`src/rtl/ped_crossing_scheduler.sv`:
```
// Pedestrian crossing scheduler: latches kerb requests, holds the main-road light at RED,
// then times walk, clearance and cooldown phases. Optional countdown output via PED_COUNTDOWN_EN.
module ped_crossing_scheduler #(
    parameter int WALK_CYCLES     = 32,
    parameter int CLEAR_CYCLES    = 8,
    parameter int COOLDOWN_CYCLES = 16,
    parameter int CNT_W           = 8
) (
    input  logic             clk_main,
    input  logic             rst_main,
    input  logic [1:0]       ped_req,
    input  logic [1:0]       traffic_light,
    output logic             hold_red,
    output logic             walk,
    output logic [1:0]       ped_ack,
    output logic [CNT_W-1:0] walk_remaining
);

    typedef enum logic [2:0] {
        IDLE,
        HOLD,
        WALK,
        CLEAR,
        COOLDOWN
    } state_t;

    localparam logic [CNT_W-1:0] WALK_LOAD  = CNT_W'(WALK_CYCLES - 1);
    localparam logic [CNT_W-1:0] CLEAR_LOAD = CNT_W'(CLEAR_CYCLES - 1);
    localparam logic [CNT_W-1:0] COOL_LOAD  = CNT_W'(COOLDOWN_CYCLES - 1);
    localparam logic [1:0]       LIGHT_RED  = 2'b10;

    state_t           state, state_nx;
    logic [CNT_W-1:0] timer, timer_nx;
    logic [1:0]       pending, pending_nx;
    logic             hold_red_nx, walk_nx;
    logic [1:0]       ped_ack_nx;
    logic [1:0]       req_all;
    logic             red_seen;

    assign req_all  = pending | ped_req;
    assign red_seen = (traffic_light == LIGHT_RED);

    // NOTE: sequential state uses non-blocking assignments so every flop samples pre-edge values.
    always_ff @(posedge clk_main or posedge rst_main) begin
        if (rst_main) begin
            state    <= IDLE;
            timer    <= '0;
            pending  <= '0;
            hold_red <= 1'b0;
            walk     <= 1'b0;
            ped_ack  <= '0;
        end else begin
            state    <= state_nx;
            timer    <= timer_nx;
            pending  <= pending_nx;
            hold_red <= hold_red_nx;
            walk     <= walk_nx;
            ped_ack  <= ped_ack_nx;
        end
    end

    // Every phase ends when the timer reads zero, so the timer never wraps.
    always_comb begin
        state_nx   = state;
        timer_nx   = timer;
        pending_nx = pending;
        unique case (state)
            IDLE: begin
                pending_nx = req_all;
                if (req_all != 2'b00) state_nx = HOLD;
            end
            HOLD: begin
                if (red_seen) begin
                    state_nx   = WALK;
                    timer_nx   = WALK_LOAD;
                    pending_nx = 2'b00;
                end else begin
                    pending_nx = req_all;
                end
            end
            WALK: begin
                if (timer == '0) begin
                    state_nx = CLEAR;
                    timer_nx = CLEAR_LOAD;
                end else begin
                    timer_nx = timer - 1'b1;
                end
            end
            CLEAR: begin
                pending_nx = req_all;
                if (timer == '0) begin
                    state_nx = COOLDOWN;
                    timer_nx = COOL_LOAD;
                end else begin
                    timer_nx = timer - 1'b1;
                end
            end
            COOLDOWN: begin
                pending_nx = req_all;
                if (timer == '0) state_nx = IDLE;
                else             timer_nx = timer - 1'b1;
            end
            default: state_nx = IDLE;
        endcase
    end

    // Outputs are decoded from the next state and registered alongside it.
    always_comb begin
        hold_red_nx = (state_nx == HOLD) || (state_nx == WALK) || (state_nx == CLEAR);
        walk_nx     = (state_nx == WALK);
        ped_ack_nx  = 2'b00;
        if (state == HOLD && state_nx == WALK) ped_ack_nx = req_all;
        else if (state == WALK)                ped_ack_nx = ped_req;
    end

`ifdef PED_COUNTDOWN_EN
    always_ff @(posedge clk_main or posedge rst_main) begin
        if (rst_main) walk_remaining <= '0;
        else          walk_remaining <= (state_nx == WALK) ? timer_nx + 1'b1 : '0;
    end
`else
    assign walk_remaining = '0;
`endif

endmodule

```
`config.mk`:
```
export PLATFORM = asap7
export DESIGN_NAME = ped_crossing_scheduler
export DESIGN_NICKNAME = d
export VERILOG_FILES = /design/src/rtl/ped_crossing_scheduler.sv
export SDC_FILE = /design/constraint.sdc
export NUM_CORES = 1
export LEC_CHECK = 0
export ABC_AREA = 1
export BUFFER_PORTS_ARGS = -buffer_cell BUFx2_ASAP7_75t_R
export CELL_PAD_IN_SITES_DETAIL_PLACEMENT = 1
export CELL_PAD_IN_SITES_GLOBAL_PLACEMENT = 2
export CORE_MARGIN = 1
export CORE_UTILIZATION = 37
export CORNER = TC
export DETAILED_ROUTE_END_ITERATION = 12
export PLACE_DENSITY = 0.88
export SLEW_MARGIN = 10
export SYNTH_ARGS = -nofsm -noshare
export SYNTH_HDL_FRONTEND = slang
export SYNTH_SLANG_ARGS = --single-unit
```
`constraint.sdc`:
```
# times in ps, capacitances in fF
create_clock -name clk_main -period 380 [get_ports clk_main]
set_clock_uncertainty 15 [all_clocks]
set_input_delay 57 -clock clk_main [delete_from_list [all_inputs] [get_ports clk_main]]
set_output_delay 57 -clock clk_main [all_outputs]
set_load 1 [all_outputs]
```
==> results of run 1 <==
==> cells in the mapped netlist <==
| cell | number | area (um2) |
|---|---|---|
| AND2x2 | 5 | 0.4374 |
| AND3x1 | 5 | 0.4374 |
| AO21x1 | 4 | 0.3499 |
| AOI211x1 | 2 | 0.3499 |
| AOI21x1 | 6 | 0.6998 |
| BUFx2 | 8 | 0.5832 |
| BUFx6f | 2 | 0.2916 |
| DFFASRHQNx1 | 17 | 6.444 |
| INVx1 | 24 | 1.050 |
| NAND2x1 | 10 | 0.8748 |
| NAND2x2 | 2 | 0.2916 |
| NAND3x2 | 1 | 0.2916 |
| NOR2x1 | 14 | 1.225 |
| NOR2x2 | 1 | 0.1458 |
| NOR3x1 | 1 | 0.1604 |
| OA21x2 | 2 | 0.2041 |
| OAI21x1 | 17 | 1.983 |
| OR2x2 | 1 | 0.08748 |
| TIEHIx1 | 1 | 0.04374 |
| TIELOx1 | 1 | 0.04374 |
| XNOR2x2 | 2 | 0.3208 |
| XOR2x2 | 3 | 0.4811 |
==> state kept, by name (all words and copies together), names as in the netlist <==
register and flops:
timer 8, state 3, ped_ack 2, pending 2, hold_red 1, walk 1
==> layer usage <==
layer,wire length (um),up-vias,track usage
M3,145,46,0.1032
M1,-,416,-
M7,0,-,0
M5,11,0,0.02020
M2,103,558,0.09630
M6,0,0,0
M4,18,12,0.01126
==> kinds of logic after synthesis <==
kind of cell / share of synthesized area
and+or+nand+nor: 0.2352
buffers and inverters: 0.1146
AOI/OAI and AO/OA: 0.2135
DFF: 0.3837
xor gates and xnor gates: 0.04774
other: 0.005208
==> cell type report <==
| cell class | count | area, um2 | area share |
|---|---|---|---|
| Tie cell | 25 | 1.094 | 0.05673 |
| Multi-Input combinational cell | 76 | 8.340 | 0.4327 |
| Clock buffer | 4 | 0.2916 | 0.01513 |
| Inverter | 24 | 1.050 | 0.05446 |
| Sequential cell | 17 | 6.444 | 0.3343 |
| Tap cell | 48 | 1.400 | 0.07262 |
| Timing Repair Buffer | 9 | 0.6561 | 0.03404 |
==> final timing paths <==
kind | from | end | slack [ps]
max | timer[0] | timer[5] | 78
min | ped_req[0] | ped_ack[0] | 15
max reg2reg | timer[0] | timer[5] | 78
min reg2reg | pending[0] | pending[0] | 48
max in group asynchronous | rst_main | timer[5] | 293
min in group asynchronous | rst_main | ped_ack[1] | 27
==> power by group through the flow <==
| stage | Combinational, uW | Clock (uW) | Sequential (uW) |
|---|---|---|---|
| finish | 4.38 | 26.9 | 38.4 |
| detailed placement | 4.25 | 0 | 39.7 |
| floorplan | 4.30 | 0 | 39.7 |
| CTS | 4.26 | 27.7 | 38.4 |
| global placement | 4.21 | 0 | 39.7 |
| global route | 4.84 | 29.1 | 38.4 |
==> through the flow <==
stage | std cells | power, uW
floorplan | 152 | 44.02
global placement | 199 | 43.94
detailed placement | 199 | 43.98
CTS | 203 | 70.40
global route | 203 | 72.27
finish | 203 | 69.70
==> results.sh, run 1 <==
export IMPL_first_iter_violations=16
export IMPL_place_ws_ps=77.35
export IMPL_seqPwrFrac=0.551
export IMPL_hold_viol=0
export IMPL_place_congestion=0.4860
export IMPL_ys_seq_elements=17
export IMPL_postCtsHoldBufs=0
export IMPL_finalSetupViolations=0
export IMPL_place_area_um2=18.98
export IMPL_leakage_uw=0.01592
export IMPL_fmax_mhz=3312
export IMPL_drc=0
export IMPL_cp_arrival_ps=315
export IMPL_cts_setup_buffers=0
export IMPL_crit_slowest_cell="DFFASRHQNx1"
export IMPL_startpoint_type="flip-flop"
export IMPL_diodes=0
export IMPL_synth_distinct_cells=22
export IMPL_cp_buffers_inverters=0
export IMPL_final_core_util=0.4442
export IMPL_final_area_um2=19.27
export IMPL_tns_ps=0
export IMPL_fillers=317
export IMPL_max_cap_violations=0
export IMPL_drt_total_wl_um=278
export IMPL_relSlewSlack=0.5419
export IMPL_cpPeakStageDelay_ps=84
export IMPL_die_area_um2=76.34
export IMPL_status="completed"
export IMPL_layout_commonest_cell="INVx1"
export IMPL_wl_per_cell_um=1.369
export IMPL_setup_ws_ps=78.03
export IMPL_pwr_share_comb=0.063
export IMPL_cp_cell_sequence="NAND2x2 -> NOR2x2 -> NAND2x2 -> AOI21x1 -> OR2x2 -> OAI21x1"
export IMPL_grt_setup_unrepaired="no"
export IMPL_mostFrequentLayoutCells="INVx1 (24), OAI21x1 (17), DFFASRHQNx1 (17), TIEHIx1 (17), NOR2x1 (14)"
export IMPL_ant_nets=0
export IMPL_row_count=24
export IMPL_peakVddDrop_v=0.0009624
export IMPL_avgSynthCellArea_um2=0.1302
export IMPL_numCtsBuffers=3
export IMPL_grt_pass1_vias=1073
export IMPL_first_pass_iters=2
export IMPL_routed_via_density=5.084
export IMPL_worstSetupPathDepth=6
export IMPL_tightest_slew_ps=146.6
export IMPL_hpwl_um=235.6
export IMPL_cts_clk_slew_worst_paths_ps=30
export IMPL_switching_power_uw=19.71
export IMPL_clk_latency_ps=44
export IMPL_cts_root_buf="BUFx2"
export IMPL_die_h_um=8.737
export IMPL_p_clk_frac=0.386
export IMPL_cts_resized=0
export IMPL_pin_count=18
export IMPL_power_density_nw_per_um2=3616
export IMPL_initial_core_util=0.3871
export IMPL_synth_seq_area_share=0.3837
export IMPL_yosysWarnings=1
export IMPL_fin_nets=162
export IMPL_layout_drive_gt1_share=0.1935
export IMPL_die_w_um=8.737
export IMPL_slew_violations=0
export IMPL_critPathKind="flip-flop to flip-flop"
export IMPL_clockBufferDepth=2
export IMPL_core_um2=43.39
export IMPL_via_count=1032
export IMPL_fin_crit_sh=0.7947
export IMPL_hold_ws_ps=15.43
export IMPL_area_growth_pct=14.76
export IMPL_crit_path_max_fanout=8
export IMPL_placement_io_buffers=9
export IMPL_htreeDepth=1
export IMPL_swShare=0.2828
export IMPL_grt_util_all_layers=0.04766
export IMPL_overflow=0
export IMPL_crit_required_ps=393
export IMPL_cpMostUsedCell="NAND2x2"
export IMPL_syn_inst=129
export IMPL_grt_pass1_wl_um=466
export IMPL_hp_class="input pin to flip-flop"
export IMPL_r2r_cells=6
export IMPL_tritoncts="built"
export IMPL_cp_end_kind="flip-flop"
export IMPL_numClockSinks=17
export IMPL_grt_max_degree=18
export IMPL_synth_area_um2=16.80
export IMPL_cpLargestDelayFamily="simple AND/OR/NAND/NOR gates"
export IMPL_intPower_uw=49.97
export IMPL_fin_crit_ps=302.0
export IMPL_worstHoldPathCells=2
Note: power is estimated with default switching activity, not from simulation.
==> run 2, diff against run 1 <==
--- a/config.mk
+++ b/config.mk
@@ -10,10 +10,10 @@
 export CELL_PAD_IN_SITES_DETAIL_PLACEMENT = 1
 export CELL_PAD_IN_SITES_GLOBAL_PLACEMENT = 2
 export CORE_MARGIN = 1
-export CORE_UTILIZATION = 37
+export CORE_UTILIZATION = 34
 export CORNER = TC
 export DETAILED_ROUTE_END_ITERATION = 12
-export PLACE_DENSITY = 0.88
+export PLACE_DENSITY = 0.85
 export SLEW_MARGIN = 10
 export SYNTH_ARGS = -nofsm -noshare
 export SYNTH_HDL_FRONTEND = slang
==> constraint.sdc (replaced) <==
# times in ps, capacitances in fF
create_clock -name clk_main -period 260 [get_ports clk_main]
set_clock_uncertainty 15 [all_clocks]
set_input_delay 39 -clock clk_main [delete_from_list [all_inputs] [get_ports clk_main]]
set_output_delay 39 -clock clk_main [all_outputs]
set_load 1 [all_outputs]
==> run 2 against run 1 <==
Compared with the run above:
- sequential power grew 46%
- clock-buffer cell count did not move
- maximum frequency up 21%
- first-iteration DRC count fell by 88%
- die area rose by 6.8%
- via count up 5.2%
- clock power is 99% higher
- final cell count rose by 9.4%
- critical path type unchanged
==> results.sh, run 2 (synthesis gave the netlist of run 1 again) <==
export IMPL_fin_nets=179
export IMPL_crit_required_ps=276
export IMPL_critPathKind="flip-flop to flip-flop"
export IMPL_numCtsBuffers=3
export IMPL_routed_via_density=4.892
export IMPL_crit_path_max_fanout=6
export IMPL_ant_nets=0
export IMPL_first_pass_iters=2
export IMPL_cpPeakStageDelay_ps=69
export IMPL_cp_arrival_ps=265
export IMPL_drc=0
export IMPL_die_w_um=9.028
export IMPL_hold_viol=0
export IMPL_numClockSinks=17
export IMPL_top_regs="timer: 8 flops, state: 3 flops"
export IMPL_ff2ff_setup_slack_ps=11
export IMPL_crit_start="timer[3]"
export IMPL_hpwl_um=247.3
export IMPL_tightest_slew_ps=149.1
export IMPL_cp_end_kind="flip-flop"
export IMPL_mostFrequentLayoutCells="INVx1 (24), OAI21x1 (17), DFFASRHQNx1 (17), TIEHIx1 (17)"
export IMPL_wl_per_cell_um=1.351
export IMPL_wl_m3_um=157
export IMPL_finalSetupViolations=0
export IMPL_row_count=25
export IMPL_cts_clk_slew_worst_paths_ps=31
export IMPL_grt_pass1_vias=1120
export IMPL_startpoint_type="flip-flop"
export IMPL_top_register="timer"
export IMPL_largest_register_ffs=8
export IMPL_status="completed"
export IMPL_wl_m2_um=118
export IMPL_fmax_mhz=4010
export IMPL_layout_commonest_cell="INVx1"
export IMPL_first_iter_violations=2
export IMPL_hold_ws_ps=9.428
export IMPL_cts_root_buf="BUFx2"
export IMPL_drt_total_wl_um=300
export IMPL_diodes=0
export IMPL_grt_max_degree=18
export IMPL_relSlewSlack=0.5339
export IMPL_via_count=1086
export IMPL_grt_pass1_wl_um=501
export IMPL_tritoncts="built"
export IMPL_cp_cell_sequence="NAND2x1 -> NOR2x2 -> AND2x4 -> AOI21x1 -> OAI21x1 -> OAI21x1"
export IMPL_crit_slowest_cell="DFFASRHQNx1"
export IMPL_max_cap_violations=0
export IMPL_layout_drive_gt1_share=0.2791
export IMPL_clockBufferDepth=2
export IMPL_place_congestion=0.4968
export IMPL_cp_buffers_inverters=0
export IMPL_cpLargestDelayFamily="simple AND/OR/NAND/NOR gates"
export IMPL_wl_m4_um=17
export IMPL_r2r_end="timer[7]"
export IMPL_leakage_uw=0.02001
export IMPL_pin_count=18
export IMPL_grt_setup_unrepaired="no"
export IMPL_r2r_cells=6
export IMPL_cpMostUsedCell="OAI21x1"
export IMPL_core_um2=47.02
export IMPL_fin_crit_ps=249.4
export IMPL_hp_class="input pin to async pin"
export IMPL_fin_crit_sh=0.9593
export IMPL_area_growth_pct=26.13
export IMPL_die_area_um2=81.50
export IMPL_clk_latency_ps=45
export IMPL_peakVddDrop_v=0.001293
export IMPL_reg2reg_from="timer[3]"
export IMPL_initial_core_util=0.3572
export IMPL_slew_violations=0
export IMPL_placement_io_buffers=9
export IMPL_grt_util_all_layers=0.05018
export IMPL_overflow=0
export IMPL_power_density_nw_per_um2=5501
export IMPL_final_core_util=0.4505
export IMPL_die_h_um=9.028
export IMPL_htreeDepth=1
## run 2: layout make-up
class / instances / area [um2]
fillers: 309 / 25.84
tie cells: 25 / 1.094
clock buffers: 4 / 0.4228
well taps: 50 / 1.458
repair buffers: 26 / 2.172
flip-flops and latches: 17 / 6.444
multi-input cells: 76 / 8.544
inverters: 24 / 1.050
## run 2: repair_timing
item,in CTS,in global routing
setup buffers,0,3
resized for setup,0,3
hold endpoints to repair,3,0
setup endpoints to repair,0,9
hold buffers,2,0
## run 2: worst max-delay path by stage
stage               end  slack [ps]  cells after the start
2_1_floorplan  timer[4]         -23                      7
3_3_place_gp   timer[3]           6                      6
3_5_place_dp   timer[0]           1                      6
4_1_cts        timer[0]           1                      6
5_1_grt        timer[7]         0.9                      6
6_report       timer[7]          11                      6
## run 2: routing by layer
metal / share of wire / GRT usage
M2: 0.39 / 0.1065
M3: 0.52 / 0.1035
M4: 0.057 / 0.01406
M5: 0.023 / 0.01963
M6: 0 / 0
M7: 0 / 0
## run 2: through the flow
stage	power (uW)	setup WS [ps]	cell area, um2	setup TNS (ps)	cells
after floorplan	64.32	-22.80	17.80	-171.5	152
after global placement	64.24	5.691	20.15	0	213
after detailed placement	64.33	0.9779	20.15	0	213
after CTS	117.4	1.077	20.72	0	219
after global routing	121.2	0.9296	21.18	0	222
final	116.5	10.59	21.18	0	222
## run 2: where the power goes
part | internal (uW) | leakage, uW | switching [uW] | total (uW)
Sequential | 56.1 | 0.00308 | 0.0000000000000133 | 56.1
Clock | 28.0 | 0.000512 | 25.5 | 53.4
Combinational | 1.57 | 0.0164 | 5.39 | 6.98
## run 2: worst register-to-register path: stages (launching register included)
cell and delay [ps]:
DFFASRHQNx1 69, NAND2x1 31, NOR2x2 27, AND2x4 33
AOI21x1 26, OAI21x1 19, OAI21x1 16
==> run 3, diff against run 2 <==
--- a/config.mk
+++ b/config.mk
@@ -7,13 +7,11 @@
 export LEC_CHECK = 0
 export ABC_AREA = 1
 export BUFFER_PORTS_ARGS = -buffer_cell BUFx2_ASAP7_75t_R
-export CELL_PAD_IN_SITES_DETAIL_PLACEMENT = 1
-export CELL_PAD_IN_SITES_GLOBAL_PLACEMENT = 2
 export CORE_MARGIN = 1
-export CORE_UTILIZATION = 34
+export CORE_UTILIZATION = 42
 export CORNER = TC
 export DETAILED_ROUTE_END_ITERATION = 12
-export PLACE_DENSITY = 0.85
+export PLACE_DENSITY = 0.73
 export SLEW_MARGIN = 10
 export SYNTH_ARGS = -nofsm -noshare
 export SYNTH_HDL_FRONTEND = slang
==> run 3 against run 2 <==
Compared with the run above:
- routed wire length decreased by 11%
- critical path type unchanged
- design area down 1.4%
- first-iteration DRC count fell by 50%
- critical endpoint is now timer[3]
- flip-flop and latch count is the same
- hold slack lost 2.0 ps
- sequential power is essentially flat
- die area down 15%
- combinational power shrank 2%
- power decreased by 0.70%
- worst setup slack got worse by 1.5 ps
- global-route usage up 0.23 points
==> results.sh, run 3 (synthesis gave the netlist of run 1 again) <==
export IMPL_via_count=1100
export IMPL_peakVddDrop_v=0.002391
export IMPL_drt_total_wl_um=266
export IMPL_hpwl_um=214.5
export IMPL_final_core_util=0.5367
export IMPL_fin_nets=179
export IMPL_status="completed"
export IMPL_startpoint_type="flip-flop"
export IMPL_drc=0
export IMPL_crit_required_ps=273
export IMPL_fmax_mhz=3986
export IMPL_grt_util_all_layers=0.05248
export IMPL_cts_clk_slew_worst_paths_ps=31
export IMPL_pin_count=18
export IMPL_die_h_um=8.323
export IMPL_clk_latency_ps=45
export IMPL_intPower_uw=85.67
export IMPL_grt_pass1_wl_um=458
export IMPL_numClockSinks=17
export IMPL_wl_m4_um=20
export IMPL_routed_via_density=5.046
export IMPL_power_density_nw_per_um2=5542
export IMPL_diodes=0
export IMPL_switching_power_uw=30.03
export IMPL_setup_ws_ps=9.121
export IMPL_area_growth_pct=24.31
export IMPL_cp_end_kind="flip-flop"
export IMPL_critPathKind="flip-flop to flip-flop"
export IMPL_grt_max_degree=18
export IMPL_fillers=217
export IMPL_fin_crit_sh=0.9649
export IMPL_die_area_um2=69.27
export IMPL_register_area_um2=6.444
export IMPL_ant_nets=0
export IMPL_hold_viol=0
export IMPL_top_register="timer"
export IMPL_p_clk_frac=0.456
export IMPL_finalSetupViolations=0
export IMPL_relSlewSlack=0.5593
export IMPL_htreeDepth=1
export IMPL_crit_path_max_fanout=6
export IMPL_seqPwrFrac=0.485
export IMPL_slew_violations=0
export IMPL_fin_crit_ps=250.9
export IMPL_wl_m3_um=139
export IMPL_multiInputGateArea_um2=8.354
export IMPL_tritoncts="built"
export IMPL_grt_setup_unrepaired="no"
export IMPL_wl_per_cell_um=1.220
export IMPL_hp_class="input pin to async pin"
export IMPL_tightest_slew_ps=141.0
export IMPL_initial_core_util=0.4318
export IMPL_pwr_share_comb=0.059
export IMPL_final_area_um2=20.88
export IMPL_swShare=0.2595
export IMPL_numCtsBuffers=3
export IMPL_placement_io_buffers=9
export IMPL_cts_root_buf="BUFx2"
export IMPL_mostFrequentLayoutCells="INVx1 (24), OAI21x1 (17), DFFASRHQNx1 (17), TIEHIx1 (17)"
export IMPL_largest_register_ffs=8
export IMPL_top_regs="timer: 8 flops, state: 3 flops"
export IMPL_first_iter_violations=1
export IMPL_die_w_um=8.323
export IMPL_layout_commonest_cell="INVx1"
export IMPL_place_ws_ps=2.738
export IMPL_overflow=0
export IMPL_place_area_um2=19.95
export IMPL_row_count=23
export IMPL_place_congestion=0.4583
export IMPL_layout_drive_gt1_share=0.2791
export IMPL_wl_m2_um=93
export IMPL_max_cap_violations=0
export IMPL_hold_ws_ps=7.421
export IMPL_first_pass_iters=2
export IMPL_grt_pass1_vias=1111
export IMPL_core_um2=38.90
export IMPL_cp_arrival_ps=263
export IMPL_clockBufferDepth=2
export IMPL_leakage_uw=0.01962
run 3: timing repair:
item / 4_1_cts / 5_1_grt
gates resized for setup: 0 / 1
hold buffers: 2 / 0
endpoints found under the setup margin: 0 / 6
endpoints found under the hold margin: 2 / 0
setup buffers: 0 / 4
run 3: cell type report:
type | count | share of cell area
inverter | 24 | 0.05028
sequential | 17 | 0.3087
clock buffer | 4 | 0.02025
tap | 46 | 0.06425
timing repair buffer | 26 | 0.1041
tie | 25 | 0.05237
multi-input combinational | 76 | 0.4001
run 3: metal layers:
metal	vias to the layer above	track usage	part of all wire
M6	0	0	0
M3	45	0.1108	0.52
M7	-	0	0
M4	13	0.01585	0.075
M5	0	0.02370	0.049
M2	592	0.1055	0.35
M1	450	-	-
run 3: path summary, 6_finish.rpt:
check	start	to	slack [ps]	cells past startpoint
max	timer[4]	timer[3]	9	6
min	rst_main	timer[5]	7	2
max reg2reg	timer[4]	timer[3]	9	6
min reg2reg	pending[1]	pending[1]	48	1
max in group asynchronous	rst_main	state[1]	194	2
min in group clk_main	ped_req[0]	ped_ack[0]	15	3
run 3: per-stage QoR:
| stage | std cells | setup TNS [ps] | power (uW) |
|---|---|---|---|
| 3_3_place_gp | 208 | 0 | 64.17 |
| 2_1_floorplan | 152 | -171.5 | 64.32 |
| 4_1_cts | 214 | 0 | 116.6 |
| 5_1_grt | 218 | 0 | 120.2 |
| 3_5_place_dp | 208 | 0 | 64.22 |
| 6_report | 218 | 0 | 115.7 |
run 3: power groups by stage:
stage	clock [uW]	sequential, uW	combinational [uW]
global placement	0	58.1	6.11
floorplan	0	58.0	6.27
CTS	53.8	56.1	6.65
detailed placement	0	58.1	6.16
global route	56.7	56.0	7.44
finish	52.8	56.1	6.81
run 3: critical path: stages, from the launching register on:
cell	delay, ps
DFFASRHQNx1	69
NAND2x1	25
NOR2x1	24
AND2x2	36
NAND2x1	30
OAI21x1	19
OAI21x1	15
